**config.mk**
```make
export PLATFORM = ihp-sg13g2
export DESIGN_NAME = prco_fetch_flat
export DESIGN_NICKNAME = d
export VERILOG_FILES = /design/src/rtl/prco_fetch_if.sv /design/src/rtl/prco_fetch.sv /design/src/flat_wrapper.sv
export SDC_FILE = /design/constraint.sdc
export NUM_CORES = 1
export LEC_CHECK = 0
export ABC_AREA = 1
export BUFFER_PORTS_ARGS = -buffer_cell sg13g2_buf_2
export CAP_MARGIN = 0
export CORE_MARGIN = 22
export CORE_UTILIZATION = 50
export CTS_BUF_LIST = sg13g2_buf_8
export DETAILED_ROUTE_END_ITERATION = 12
export PLACE_DENSITY = 0.8
export SETUP_SLACK_MARGIN = 0.4
export SYNTH_ARGS = -nofsm -noshare
export SYNTH_HDL_FRONTEND = slang
export SYNTH_SLANG_ARGS = --single-unit
```
**constraint.sdc**
```tcl
create_clock -name i_clk -period 2.42 [get_ports i_clk]
set_clock_uncertainty 0.2 [all_clocks]
set_input_delay 0.242 -clock i_clk [delete_from_list [all_inputs] [get_ports i_clk]]
set_output_delay 0.242 -clock i_clk [all_outputs]
set_load 0.03 [all_outputs]
```
**src/rtl/prco_fetch_if.sv**
```systemverilog
// Instruction-memory request/acknowledge bus between the fetch stage and instruction memory.
interface prco_fetch_if #(
    parameter int unsigned ADDR_W = 8
);
    logic              q_mem_req;
    logic [ADDR_W-1:0] q_mem_addr;
    logic              i_mem_ack;
    logic [15:0]       i_mem_data;

    modport master (
        output q_mem_req,
        output q_mem_addr,
        input  i_mem_ack,
        input  i_mem_data
    );

    modport slave (
        input  q_mem_req,
        input  q_mem_addr,
        output i_mem_ack,
        output i_mem_data
    );
endinterface

```
**src/rtl/prco_fetch.sv**
```systemverilog
// PRCO instruction fetch: PC, single-outstanding req/ack memory fetch, small in-order
// instruction buffer feeding the decoder, with stall and flushing jump redirect.
module prco_fetch #(
    parameter int unsigned       ADDR_W   = 8,
    parameter logic [ADDR_W-1:0] RESET_PC = '0,
    parameter int unsigned       DEPTH    = 2
) (
    input  logic              i_clk,
    input  logic              i_reset,
    input  logic              i_stall,
    input  logic              i_jmp_en,
    input  logic [ADDR_W-1:0] i_jmp_addr,
    prco_fetch_if.master      io_mem,
    output logic [15:0]       q_instr,
    output logic [ADDR_W-1:0] q_instr_pc,
    output logic              q_valid
);
    localparam int unsigned     CNT_W   = $clog2(DEPTH) + 1;
    localparam logic [CNT_W-1:0] DEPTH_C = CNT_W'(DEPTH);

    localparam logic [1:0] S_IDLE = 2'd0;
    localparam logic [1:0] S_REQ  = 2'd1;
    localparam logic [1:0] S_DROP = 2'd2;

    typedef struct packed {
        logic [15:0]       instr;
        logic [ADDR_W-1:0] pc;
    } entry_t;

    logic [1:0]        r_state;
    logic [1:0]        w_state_nx;
    logic [ADDR_W-1:0] r_pc;
    logic [ADDR_W-1:0] r_drop_addr;
    logic [CNT_W-1:0]  r_count;
    logic [CNT_W-1:0]  w_count_pop;
    logic              w_pop;
    logic              w_push;
    entry_t            w_new;
    entry_t            r_fifo    [DEPTH];
    entry_t            w_fifo_nx [DEPTH];

    // A jump flushes everything, so it suppresses both the pop and the push of its cycle.
    assign w_pop       = q_valid && !i_stall && !i_jmp_en;
    assign w_push      = (r_state == S_REQ) && io_mem.i_mem_ack && !i_jmp_en;
    assign w_count_pop = r_count - CNT_W'(w_pop);
    assign w_new       = '{instr: io_mem.i_mem_data, pc: r_pc};

    always_comb begin
        // NOTE: assigning the default before the case keeps this block free of inferred latches.
        w_state_nx = r_state;
        case (r_state)
            S_IDLE: begin
                if (i_jmp_en || (w_count_pop < DEPTH_C)) w_state_nx = S_REQ;
            end
            S_REQ: begin
                if (i_jmp_en)
                    w_state_nx = io_mem.i_mem_ack ? S_REQ : S_DROP;
                else if (io_mem.i_mem_ack)
                    w_state_nx = ((w_count_pop + 1'b1) < DEPTH_C) ? S_REQ : S_IDLE;
            end
            S_DROP: begin
                if (io_mem.i_mem_ack) w_state_nx = S_REQ;
            end
            default: w_state_nx = S_IDLE;
        endcase
    end

    always_ff @(posedge i_clk or posedge i_reset) begin
        if (i_reset) begin
            r_state     <= S_IDLE;
            r_pc        <= RESET_PC;
            r_drop_addr <= RESET_PC;
            r_count     <= '0;
        end else begin
            r_state <= w_state_nx;
            if (i_jmp_en)
                r_pc <= i_jmp_addr;
            else if (w_push)
                r_pc <= r_pc + 1'b1;
            // The abandoned address stays on the bus until memory finishes that handshake.
            if ((r_state == S_REQ) && (w_state_nx == S_DROP))
                r_drop_addr <= r_pc;
            r_count <= i_jmp_en ? '0 : (w_count_pop + CNT_W'(w_push));
        end
    end

    // Slot 0 is the head; a pop shifts live entries down and a push lands just above them.
    for (genvar g = 0; g < DEPTH; g++) begin : g_slot
        localparam logic [CNT_W-1:0] SLOT = CNT_W'(g);
        assign w_fifo_nx[g] = (w_push && (w_count_pop == SLOT))   ? w_new                    :
                              (w_pop && ((SLOT + 1'b1) < r_count)) ? r_fifo[(g + 1) % DEPTH] :
                                                                     r_fifo[g];
    end

    always_ff @(posedge i_clk or posedge i_reset) begin
        if (i_reset) begin
            // NOTE: the whole buffer is reset, not only the head, so the head outputs read 0
            // out of reset and no unknown entry can ever shift into the head.
            r_fifo <= '{default: '0};
        end else begin
            r_fifo <= w_fifo_nx;
        end
    end

    assign q_instr           = r_fifo[0].instr;
    assign q_instr_pc        = r_fifo[0].pc;
    assign q_valid           = (r_count != '0);
    assign io_mem.q_mem_req  = (r_state != S_IDLE);
    assign io_mem.q_mem_addr = (r_state == S_DROP) ? r_drop_addr : r_pc;
endmodule

```
**src/flat_wrapper.sv**
```systemverilog
// flat-port wrapper written by rule: the top's interface ports become plain ports
module prco_fetch_flat 
#(
    parameter int unsigned       ADDR_W   = 8,
    parameter logic [ADDR_W-1:0] RESET_PC = '0,
    parameter int unsigned       DEPTH    = 2
)
  (i_clk, i_reset, i_stall, i_jmp_en, i_jmp_addr, q_instr, q_instr_pc, q_valid, io_mem_q_mem_req, io_mem_q_mem_addr, io_mem_i_mem_ack, io_mem_i_mem_data);
  prco_fetch_if #(.ADDR_W(ADDR_W)) io_mem_i ();
  input  logic i_clk;
  input  logic i_reset;
  input  logic i_stall;
  input  logic i_jmp_en;
  input  logic [ADDR_W-1:0] i_jmp_addr;
  output logic [15:0] q_instr;
  output logic [ADDR_W-1:0] q_instr_pc;
  output logic q_valid;
  output wire logic [$bits(io_mem_i.q_mem_req)-1:0] io_mem_q_mem_req;
  output wire logic [$bits(io_mem_i.q_mem_addr)-1:0] io_mem_q_mem_addr;
  input wire logic [$bits(io_mem_i.i_mem_ack)-1:0] io_mem_i_mem_ack;
  input wire logic [$bits(io_mem_i.i_mem_data)-1:0] io_mem_i_mem_data;
  assign io_mem_q_mem_req = io_mem_i.q_mem_req;
  assign io_mem_q_mem_addr = io_mem_i.q_mem_addr;
  assign io_mem_i.i_mem_ack = io_mem_i_mem_ack;
  assign io_mem_i.i_mem_data = io_mem_i_mem_data;
  prco_fetch #(.ADDR_W(ADDR_W), .RESET_PC(RESET_PC), .DEPTH(DEPTH)) u_core (.i_clk(i_clk), .i_reset(i_reset), .i_stall(i_stall), .i_jmp_en(i_jmp_en), .i_jmp_addr(i_jmp_addr), .io_mem(io_mem_i), .q_instr(q_instr), .q_instr_pc(q_instr_pc), .q_valid(q_valid));
endmodule
```
==> flow_summary.rst, run 1 <==
.. list-table::
   :header-rows: 1

   * - Metric
     - Value
   * - Register-to-register path setup slack
     - 0.77 ns
   * - Half-perimeter wire length of the detailed placement result
     - 8930 µm
   * - Port-buffer cells
     - 62
   * - Net switching share of the total power
     - 0.264
   * - Clock transition at the register clock pins on the worst setup and hold paths after CTS
     - 0.03 ns
   * - Crit Path Class
     - primary input to flip-flop
   * - Initial standard-cell utilization of the core
     - 0.518
   * - Number of max-fanout violations in the final report
     - 1
   * - Fin cells
     - 472
   * - TritonCTS clock tree
     - done
   * - Max Root-Sink Buffers
     - 2
   * - Internal
     - 0.00302 W
   * - Number of storage elements in the synthesis netlist
     - 68
   * - Power Density
     - 592 nW/µm²
   * - Number of placement rows
     - 28
   * - Vias per std cell
     - 6.17
   * - Clock network power share
     - 0.205
   * - Synthesis Warnings
     - 1
   * - Biggest fanout along the worst timing path
     - 8
   * - RSZ-0062 raised after global routing
     - no
   * - Area used by multi-input combinational logic
     - 2010 µm²
   * - Pre-CTS setup slack
     - 0.585 ns
   * - Most used routing layer in global routing
     - Metal2
   * - Die outline height
     - 153 µm
   * - Cell area after layout
     - 6920 µm²
   * - Worst R2R Path Depth
     - 10
   * - # diodes
     - 0
   * - Overall die width
     - 153 µm
   * - Pin count of the biggest net entering global routing
     - 17
   * - Aggregate negative setup slack
     - 0 ns
   * - Number of cells produced by synthesis
     - 385
   * - Highest ir drop seen on vdd
     - 0.0314 V
   * - Area of the core
     - 11,500 µm²
   * - Total detailed-routing wirelength
     - 11,600 µm
   * - Total count of hold-check failures in the final report
     - 0
   * - Post-detailed-route count of antenna-violating nets
     - 0
   * - Placed cell count
     - 441
   * - Global Route Metal3 Usage
     - 0.112
   * - Leakage power summed over all cells
     - 327 nW
   * - Critical register-to-register path startpoint
     - u_core.r_count[0]
   * - Global placer's final weighted congestion
     - 0.532
   * - Placed instance area
     - 6420 µm²
   * - Sequential fraction of the synthesis area
     - 0.561
   * - Status
     - finished with violations
   * - Global-route usage over all layers
     - 0.0701
   * - Sequential cell fraction of total power
     - 0.580
   * - Worst flop-to-flop path endpoint
     - u_core.q_instr[7]
   * - Synthesized area divided by synthesized cell count
     - 15.4 µm²
   * - Top area cells in the synthesized netlist
     - dfrbpq_1 (56%), nand2_1 (9.8%), a22oi_1 (9.3%)
   * - Final slew viol count
     - 0
   * - Average wire per cell in the routed design
     - 24.5 µm
   * - Worst Hold End
     - u_core.q_instr[3]
   * - Violated checks
     - fanout limit
   * - Clock Sinks
     - 68
   * - Sort of element at the start of the critical path
     - primary input
   * - Crit-path slowest cell
     - dlygate4sd3_1
   * - GRT Metal2 Usage
     - 0.176
   * - Worst hold margin
     - 0.0200 ns
   * - Kind of capture point of the worst setup path
     - flip-flop
   * - Worst Setup Slack, final
     - 0.561 ns
   * - Number of antenna violations at the first check in global routing
     - 0
   * - Register area
     - 3330 µm²
   * - HP Start
     - io_mem_i_mem_data[3]
   * - Total standard cell area after synthesis
     - 5940 µm²
   * - Initial DRC Count
     - 159
   * - First-pass GRT wire length
     - 18,500 µm
   * - Worst rel slew slack
     - 0.886
   * - Via total after detailed routing
     - 2,911
   * - Worst Tran Pin Value
     - 0.287 ns
   * - Largest area contributor in the synthesized netlist
     - dfrbpq_1
   * - Area growth, synth to finish
     - 16.5%
   * - Max Freq
     - 538 MHz
   * - # nets final
     - 491
   * - CP Cell Sequence
     - dlygate4sd3_1 > buf_2 > nand2_2 > nor3_2 > inv_2 > nor3_2 > buf_1 > buf_1 > a22oi_1 > o21ai_1
   * - H-tree depth
     - 4
   * - Vias in the first global route
     - 2,911
   * - Post-synthesis cell type count
     - 20
   * - Period utilisation layout
     - 0.768
   * - Origin of the worst setup path
     - io_mem_i_mem_ack
   * - Tap Count
     - 0
   * - Final-report setup violation count
     - 0
   * - Count of TritonRoute iterations in the first routing pass
     - 4
   * - Clock latency of the later-clocked register in the worst-skew pair
     - 0.22 ns
   * - Die area
     - 23,400 µm²
   * - CTS buffer count
     - 17
   * - Minimum clock period
     - 1.86 ns
   * - Io pins
     - 63
   * - Number of remaining DRC errors
     - 0
   * - Required @ worst endpoint
     - 2.31 ns
   * - Signal arrival time at the worst endpoint
     - 1.75 ns
   * - Worst hold path type
     - primary input to flip-flop
   * - Post-CTS repair timing setup buffer count
     - 0
   * - Fraction of power consumed by combinational cells
     - 0.216
   * - Filler instances
     - 602
   * - Cell count of the worst hold path
     - 3
   * - # Max-Cap Violations
     - 0
   * - Share of cells above drive strength 1
     - 0.184
   * - Sum of overflow across all layers after global routing
     - 0
   * - Stage delay of the slowest cell on the critical path
     - 0.34 ns
   * - Clock root buffer
     - buf_8
   * - Power spent charging and discharging nets
     - 0.00108 W
   * - Post-synthesis net count
     - 414
   * - Top cell type's share of synthesized area
     - 0.561
   * - Metal4 Resource Use GR
     - 0
==> routing by layer <==
| metal | routed length, µm | vias up |
|---|---|---|
| Metal3 | 5240 | 83 |
| Metal5 | 0 | - |
| Metal2 | 5900 | 1335 |
| Metal1 | - | 1493 |
| Metal4 | 438 | 0 |
==> logic make-up (layout without fill, tap and decap cells) <==
family,Yosys count,count (layout),share of synthesized area
AND/OR/NAND/NOR,120,120,0.156
flip-flops,68,68,0.561
buffers and inverters,88,175,0.101
AO/OA/AOI/OAI,109,109,0.182
==> how the worst max path moves through the flow <==
stage                        endpoint  slack, ns  cells past startpoint
floorplan           u_core.q_instr[0]       0.58                      1
global placement    u_core.r_fifo[23]       0.67                     10
detailed placement  u_core.q_instr[9]       0.58                     12
CTS                  u_core.r_fifo[9]       0.59                     10
global route         u_core.r_fifo[6]       0.46                     10
finish               u_core.r_fifo[9]       0.56                     10
==> critical path: cells and delay by family <==
| kind | cells | cell delay (ns) |
|---|---|---|
| simple gates | 3 | 0.41 |
| buf+inv | 5 | 0.94 |
| compound gates | 2 | 0.16 |
==> layout by cell type, fill, tap and decap left out, types with 5 or more instances in the layout <==
cell and n:
inv_1 57, a21oi_1 12, nand3_1 5, dfrbpq_1 68, buf_8 17, nor2_1 20
o21ai_1 46, nand2_1 80, buf_1 34, a22oi_1 51, buf_2 62
==> state kept, by name, indices dropped and copies added (netlist names) <==
name and count:
u_core.r_drop_addr 8, u_core.r_fifo 24, u_core.q_instr_pc 8, u_core.r_count 2
u_core.q_instr 16, u_core.r_state 2, u_core.r_pc 8
==> power groups by stage <==
stage                     clock network (W)  registers [W]  logic, W
after floorplan                           0        0.00231  0.000676
after global placement                    0        0.00237  0.000867
after detailed placement                  0        0.00239  0.000890
after CTS                          0.000853        0.00238  0.000899
after global routing               0.000902        0.00242  0.000979
final                              0.000838        0.00238  0.000885
==> through the flow <==
stage	utilization	total power, W
2_1_floorplan	-	0.00299
3_3_place_gp	0.559	0.00324
3_5_place_dp	0.559	0.00328
4_1_cts	0.603	0.00413
5_1_grt	0.603	0.00430
6_report	0.603	0.00410
==> cell usage after synthesis <==
cell type and number:
nand2_1 80, nand2b_1 4, and2_1 1, a21oi_1 12, buf_1 34, buf_8 2, nor2_2 1, inv_2 2
buf_2 4, o21ai_1 46, nand3_1 5, a22oi_1 51, nand2_2 2, nor3_1 4, dfrbpq_1 68, nor2_1 20
nor3_2 2, nand4_1 1, inv_1 45, inv_4 1
==> area by class of cell <==
cell class | count | area share
clock inverters | 12 | 0.00944
multi-input cells | 229 | 0.291
repair buffers | 98 | 0.122
clock buffers | 17 | 0.0579
flip-flops and latches | 68 | 0.481
inverters | 48 | 0.0391
==> timing repair <==
action / in CTS / in global routing
endpoints found under the hold margin: 2 / 0
resized for setup: 0 / 0
hold buffers: 2 / 0
No activity file was read; power rests on OpenSTA's default activity.
==> run 2, diff against run 1 <==
--- a/config.mk
+++ b/config.mk
@@ -12,7 +12,7 @@
 export CORE_UTILIZATION = 50
 export CTS_BUF_LIST = sg13g2_buf_8
 export DETAILED_ROUTE_END_ITERATION = 12
-export PLACE_DENSITY = 0.8
+export PLACE_DENSITY = 0.83
 export SETUP_SLACK_MARGIN = 0.4
 export SYNTH_ARGS = -nofsm -noshare
 export SYNTH_HDL_FRONTEND = slang
==> constraint.sdc (replaced) <==
create_clock -name i_clk -period 1.7 [get_ports i_clk]
set_clock_uncertainty 0.2 [all_clocks]
set_input_delay 0.17 -clock i_clk [delete_from_list [all_inputs] [get_ports i_clk]]
set_output_delay 0.17 -clock i_clk [all_outputs]
set_load 0.03 [all_outputs]
==> run 2 against run 1 <==
Core utilization up 8.5 points. Worst setup slack worse by 0.32 ns. Via count increased by 17%. Cell area is 14% higher. Total power grew 51%. Largest cell class unchanged. Sequential power increased by 43%. First-iteration DRC count up 120%. Non-clock buffer count increased by 60. Worst hold slack improved by 0.0089 ns. Routed wire length grew 31%. The run still ends with fanout limit unresolved. Final cell count grew 13%.
==> flow_summary.rst, run 2 (synthesis results as in run 1) <==
.. list-table::
   :header-rows: 1

   * - Metric
     - Value
   * - Leakage power summed over all cells
     - 297 nW
   * - Average wire per cell in the routed design
     - 28.6 µm
   * - H-tree depth
     - 4
   * - RSZ-0062 raised after global routing
     - yes
   * - Power Density
     - 785 nW/µm²
   * - Worst rel slew slack
     - 0.894
   * - Die area
     - 23,400 µm²
   * - Total design power
     - 0.00620 W
   * - Number of max-fanout violations in the final report
     - 1
   * - # nets final
     - 551
   * - Minimum clock period
     - 1.46 ns
   * - Area growth, synth to finish
     - 32.9%
   * - Half-perimeter wire length of the detailed placement result
     - 9080 µm
   * - Number of placement rows
     - 28
   * - Sort of element at the start of the critical path
     - flip-flop
   * - Share of cells above drive strength 1
     - 0.271
   * - Violated checks
     - fanout limit
   * - Biggest fanout along the worst timing path
     - 8
   * - Count of TritonRoute iterations in the first routing pass
     - 5
   * - Vias in the first global route
     - 3,147
   * - Highest ir drop seen on vdd
     - 0.00608 V
   * - Filler instances
     - 492
   * - Clock Sinks
     - 68
   * - Via total after detailed routing
     - 3,404
   * - Sum of overflow across all layers after global routing
     - 0
   * - Tap Count
     - 0
   * - Vias per std cell
     - 6.40
   * - CTS buffer count
     - 17
   * - Total detailed-routing wirelength
     - 15,200 µm
   * - Dominant delay contributor by cell family on the critical path
     - simple AND/OR/NAND/NOR gates
   * - # Max-Cap Violations
     - 0
   * - Clock root buffer
     - buf_8
   * - Worst hold path type
     - primary input to flip-flop
   * - TritonCTS clock tree
     - done
   * - Die outline height
     - 153 µm
   * - Crit-path slowest cell
     - dfrbpq_2
   * - Register name with the most flops
     - u_core.r_fifo
   * - Cell area after layout
     - 7900 µm²
   * - Total count of hold-check failures in the final report
     - 0
   * - Utilization after layout
     - 0.688
   * - Number of antenna violations at the first check in global routing
     - 0
   * - Io pins
     - 63
   * - Initial DRC Count
     - 356
   * - Kind of capture point of the worst setup path
     - flip-flop
   * - Signal arrival time at the worst endpoint
     - 1.35 ns
   * - Overall die width
     - 153 µm
   * - Clock transition at the register clock pins on the worst setup and hold paths after CTS
     - 0.03 ns
   * - Aggregate negative setup slack
     - 0 ns
   * - Final slew viol count
     - 0
   * - Max Root-Sink Buffers
     - 2
   * - Period utilisation layout
     - 0.857
   * - Pin count of the biggest net entering global routing
     - 17
   * - Number of remaining DRC errors
     - 0
   * - Max Freq
     - 686 MHz
   * - Placed instance area
     - 6470 µm²
   * - # diodes
     - 0
   * - Worst Tran Pin Value
     - 0.265 ns
   * - First-pass GRT wire length
     - 20,200 µm
   * - Clock latency of the later-clocked register in the worst-skew pair
     - 0.23 ns
   * - Status
     - finished with violations
   * - Buf/Inv on CP
     - 4
   * - Placed cell count
     - 446
   * - Post-detailed-route count of antenna-violating nets
     - 0
   * - Initial standard-cell utilization of the core
     - 0.518
   * - Fin cells
     - 532
   * - Required @ worst endpoint
     - 1.59 ns
   * - Final-report setup violation count
     - 0
   * - Port-buffer cells
     - 62
   * - Global-route usage over all layers
     - 0.0756
   * - Crit Path Class
     - flip-flop to flip-flop
   * - Global placer's final weighted congestion
     - 0.517
   * - Most common library cell in the layout ignoring fill and taps
     - buf_2
   * - Area of the core
     - 11,500 µm²
   * - Commonest non-fill, non-tap cells in the layout
     - buf_2 (75), nand2_1 (71), dfrbpq_1 (62)
   * - Stage delay of the slowest cell on the critical path
     - 0.20 ns
   * - Flip-flop count of the largest register after layout
     - 24
   * - CP Cell Sequence
     - buf_2 > nor3_2 > inv_2 > nor3_2 > inv_2 > nand2_2 > buf_8 > o21ai_1
[run 2: what timing repair did]
item                                    in CTS  in global routing
pin swaps                                    4                 10
hold buffers                                23                  1
endpoints found under the setup margin      58                 68
gates resized for setup                     29                 46
endpoints found under the hold margin       42                  2
setup buffers                               19                 14
[run 2: layer usage]
metal   share of wire  global-route usage  wire length [µm]
Metal2           0.51               0.197              7720
Metal3           0.40               0.112              6060
Metal4          0.093             0.00352              1420
Metal5              0                   0                 0
[run 2: power breakdown]
group | internal (W) | switching [W] | total, W
registers | 0.00309 | 0.000321 | 0.00341
clock network | 0.000748 | 0.000475 | 0.00122
logic | 0.000624 | 0.000939 | 0.00156
[run 2: worst paths after layout]
kind | from | endpoint | slack, ns | depth (start not counted)
max reg2reg | u_core.r_state[1] | u_core.r_fifo[11] | 0.24 | 8
min | i_jmp_addr[7] | u_core.r_pc[7] | 0.03 | 5
min in group asynchronous | i_reset | u_core.q_instr_pc[7] | 0.34 | 3
min reg2reg | u_core.r_fifo[23] | u_core.r_fifo[23] | 0.10 | 2
max in group asynchronous | i_reset | u_core.q_instr[12] | 0.46 | 5
max | u_core.r_state[1] | u_core.r_fifo[11] | 0.24 | 8
[run 2: cell type report]
type	count	area, µm²	share of cell area
Sequential cell	68	3340	0.423
Multi-Input combinational cell	229	2100	0.266
Clock buffer	17	401	0.0508
Inverter	48	288	0.0365
Clock inverter	12	65.3	0.00827
Timing Repair Buffer	158	1700	0.216
[run 2: per-stage QoR]
| stage | setup slack (ns) | hold WS (ns) |
|---|---|---|
| after floorplan | 0.351 | 0.0513 |
| after global placement | 0.181 | 0.0792 |
| after detailed placement | 0.0828 | 0.0873 |
| after CTS | 0.394 | -0.0576 |
| after global routing | 0.213 | 0.0507 |
| final | 0.243 | 0.0289 |
[run 2: worst register-to-register path, delay by kind of cell (launching register included)]
family                 cells  stage delay, ns
flip-flops                 1            0.20
AND/OR/NAND/NOR            3            0.47
buffers and inverters      4            0.41
AO/OA/AOI/OAI              1            0.07
==> run 3, diff against run 2 <==
--- a/config.mk
+++ b/config.mk
@@ -10,10 +10,10 @@
 export CAP_MARGIN = 0
 export CORE_MARGIN = 22
 export CORE_UTILIZATION = 50
-export CTS_BUF_LIST = sg13g2_buf_8
 export DETAILED_ROUTE_END_ITERATION = 12
 export PLACE_DENSITY = 0.83
 export SETUP_SLACK_MARGIN = 0.4
+export SKIP_LAST_GASP = 1
 export SYNTH_ARGS = -nofsm -noshare
 export SYNTH_HDL_FRONTEND = slang
 export SYNTH_SLANG_ARGS = --single-unit
==> run 3 against run 2 <==
The run still ends with fanout limit unresolved. Register-to-register slack gained 0.03 ns. Core utilization grew 3.4 points. Critical endpoint is now io_mem_q_mem_addr[5]. Die area is the same. Sequential power is essentially flat. Maximum frequency shrank 1.1%. Global-route usage grew 0.52 points. First-iteration DRC count grew 22%. Clock-buffer cell count is the same.
==> flow_summary.rst, run 3 (synthesis results as in run 1) <==
.. list-table::
   :header-rows: 1

   * - Metric
     - Value
   * - Vias in the first global route
     - 3,220
   * - Filler instances
     - 456
   * - Count of TritonRoute iterations in the first routing pass
     - 5
   * - Final-report setup violation count
     - 0
   * - Average wire per cell in the routed design
     - 29.1 µm
   * - Global placer's final weighted congestion
     - 0.517
   * - Register area
     - 3340 µm²
   * - First-pass GRT wire length
     - 21,500 µm
   * - Required @ worst endpoint
     - 1.33 ns
   * - Worst hold path type
     - primary input to flip-flop
   * - Clock latency of the later-clocked register in the worst-skew pair
     - 0.34 ns
   * - Stage delay of the slowest cell on the critical path
     - 0.20 ns
   * - Die area
     - 23,400 µm²
   * - Flip-flop count of the largest register after layout
     - 24
   * - Worst Tran Pin Value
     - 0.255 ns
   * - Sum of overflow across all layers after global routing
     - 0
   * - Violated checks
     - fanout limit
   * - Clock transition at the register clock pins on the worst setup and hold paths after CTS
     - 0.03 ns
   * - Number of antenna violations at the first check in global routing
     - 0
   * - Post-detailed-route count of antenna-violating nets
     - 0
   * - # diodes
     - 0
   * - CP Cell Sequence
     - inv_4 > nor2_2 > buf_8 > buf_1 > o21ai_1 > buf_2
   * - Total detailed-routing wirelength
     - 15,900 µm
   * - # nets final
     - 566
   * - Highest ir drop seen on vdd
     - 0.00622 V
   * - Total count of hold-check failures in the final report
     - 0
   * - Max Root-Sink Buffers
     - 2
   * - Final slew viol count
     - 0
   * - Minimum clock period
     - 1.47 ns
   * - Status
     - finished with violations
   * - TritonCTS clock tree
     - done
   * - Initial standard-cell utilization of the core
     - 0.518
   * - Number of remaining DRC errors
     - 0
   * - Vias per std cell
     - 6.54
   * - Sort of element at the start of the critical path
     - flip-flop
   * - Dominant delay contributor by cell family on the critical path
     - buffers and inverters
   * - Crit Path Class
     - flip-flop to output port
   * - Utilization after layout
     - 0.722
   * - Clock root buffer
     - buf_4
   * - Biggest fanout along the worst timing path
     - 8
   * - Pre-CTS setup slack
     - 0.0828 ns
   * - CTS buffer count
     - 17
   * - Share of cells above drive strength 1
     - 0.324
   * - RSZ-0062 raised after global routing
     - yes
   * - Area used by multi-input combinational logic
     - 2220 µm²
   * - Leakage power summed over all cells
     - 284 nW
   * - Half-perimeter wire length of the detailed placement result
     - 9080 µm
   * - Number of max-fanout violations in the final report
     - 1
   * - Register name with the most flops
     - u_core.r_fifo
   * - Initial DRC Count
     - 436
   * - Most common library cell in the layout ignoring fill and taps
     - buf_2
   * - Worst hold margin
     - 0.000219 ns
   * - Signal arrival time at the worst endpoint
     - 1.10 ns
   * - Worst Setup Slack, final
     - 0.226 ns
   * - Max Freq
     - 679 MHz
   * - Commonest non-fill, non-tap cells in the layout
     - buf_2 (74), dfrbpq_1 (63), inv_1 (53)
   * - Area of the core
     - 11,500 µm²
   * - # Max-Cap Violations
     - 0
   * - Tap Count
     - 0
   * - Power Density
     - 767 nW/µm²
   * - Clock Sinks
     - 68
   * - Area growth, synth to finish
     - 39.4%
   * - Worst rel slew slack
     - 0.898
   * - Kind of capture point of the worst setup path
     - output port
   * - Io pins
     - 63
   * - Buf/Inv on CP
     - 4
   * - Die outline height
     - 153 µm
   * - Via total after detailed routing
     - 3,576
   * - Global-route usage over all layers
     - 0.0807
   * - Number of placement rows
     - 28
   * - Overall die width
     - 153 µm
   * - Period utilisation layout
     - 0.867
   * - Pin count of the biggest net entering global routing
     - 17
   * - Aggregate negative setup slack
     - 0 ns
   * - H-tree depth
     - 4
   * - Port-buffer cells
     - 62
   * - Crit-path slowest cell
     - dfrbpq_2
==> run 3: cell count changes in the layout (fill, tap and decap cells not counted), moves of 2 or more <==
cell,delta
buf_1,+6
buf_16,+2
buf_8,+2
dlygate4sd3_1,+7
nand2_1,-32
nand2_2,+32
==> run 3: worst reg2reg max path: stages (launching register included) <==
cell,delay [ns]
dfrbpq_1,0.19
inv_2,0.06
nor3_2,0.10
nand2b_2,0.12
buf_1,0.08
nand2_2,0.07
nor2_2,0.12
nor2_2,0.12
buf_8,0.12
nand2_1,0.05
nand2_1,0.07
==> run 3: what timing repair did <==
item / CTS / global route
hold buffers: 29 / 3
setup endpoints to repair: 58 / 71
endpoints found under the hold margin: 46 / 3
pin swaps: 5 / 12
resized for setup: 34 / 82
setup buffers: 20 / 21
==> run 3: cell type report <==
cell class | instances | area share
Clock buffer | 17 | 0.0473
Timing Repair Buffer | 173 | 0.239
Multi-Input combinational cell | 229 | 0.267
Clock inverter | 12 | 0.00788
Inverter | 48 | 0.0348
Sequential cell | 68 | 0.403
==> run 3: through the flow <==
step / total power, W / cell area, µm² / instances
detailed placement: 0.00468 / 6470 / 446
global route: 0.00660 / 8280 / 547
floorplan: 0.00425 / 5960 / 385
finish: 0.00635 / 8280 / 547
CTS: 0.00600 / 7690 / 524
global placement: 0.00462 / 6470 / 446
==> run 3: final timing paths <==
kind	start	end	slack, ns	cells after the start
max reg2reg	u_core.r_count[0]	u_core.q_instr[8]	0.27	10
max in group asynchronous	i_reset	u_core.q_instr[9]	0.53	5
min reg2reg	u_core.r_drop_addr[1]	u_core.r_drop_addr[1]	0.10	2
min in group asynchronous	i_reset	u_core.q_instr_pc[7]	0.23	3
max	u_core.r_state[1]	io_mem_q_mem_addr[5]	0.23	6
min	io_mem_i_mem_ack	u_core.r_drop_addr[0]	0.0002	4
==> run 3: power breakdown <==
part,total (W),switching (W),internal [W]
Sequential,0.00344,0.000352,0.00309
Clock,0.00121,0.000480,0.000730
Combinational,0.00170,0.000991,0.000709
==> run 3: layer usage <==
layer / part of all wire / wire (µm) / vias up / track usage
Metal1: - / - / 1638 / -
Metal2: 0.51 / 8100 / 1697 / 0.217
Metal3: 0.41 / 6450 / 235 / 0.115
Metal4: 0.084 / 1340 / 6 / 0.00450
Metal5: 0.0015 / 24 / - / 0
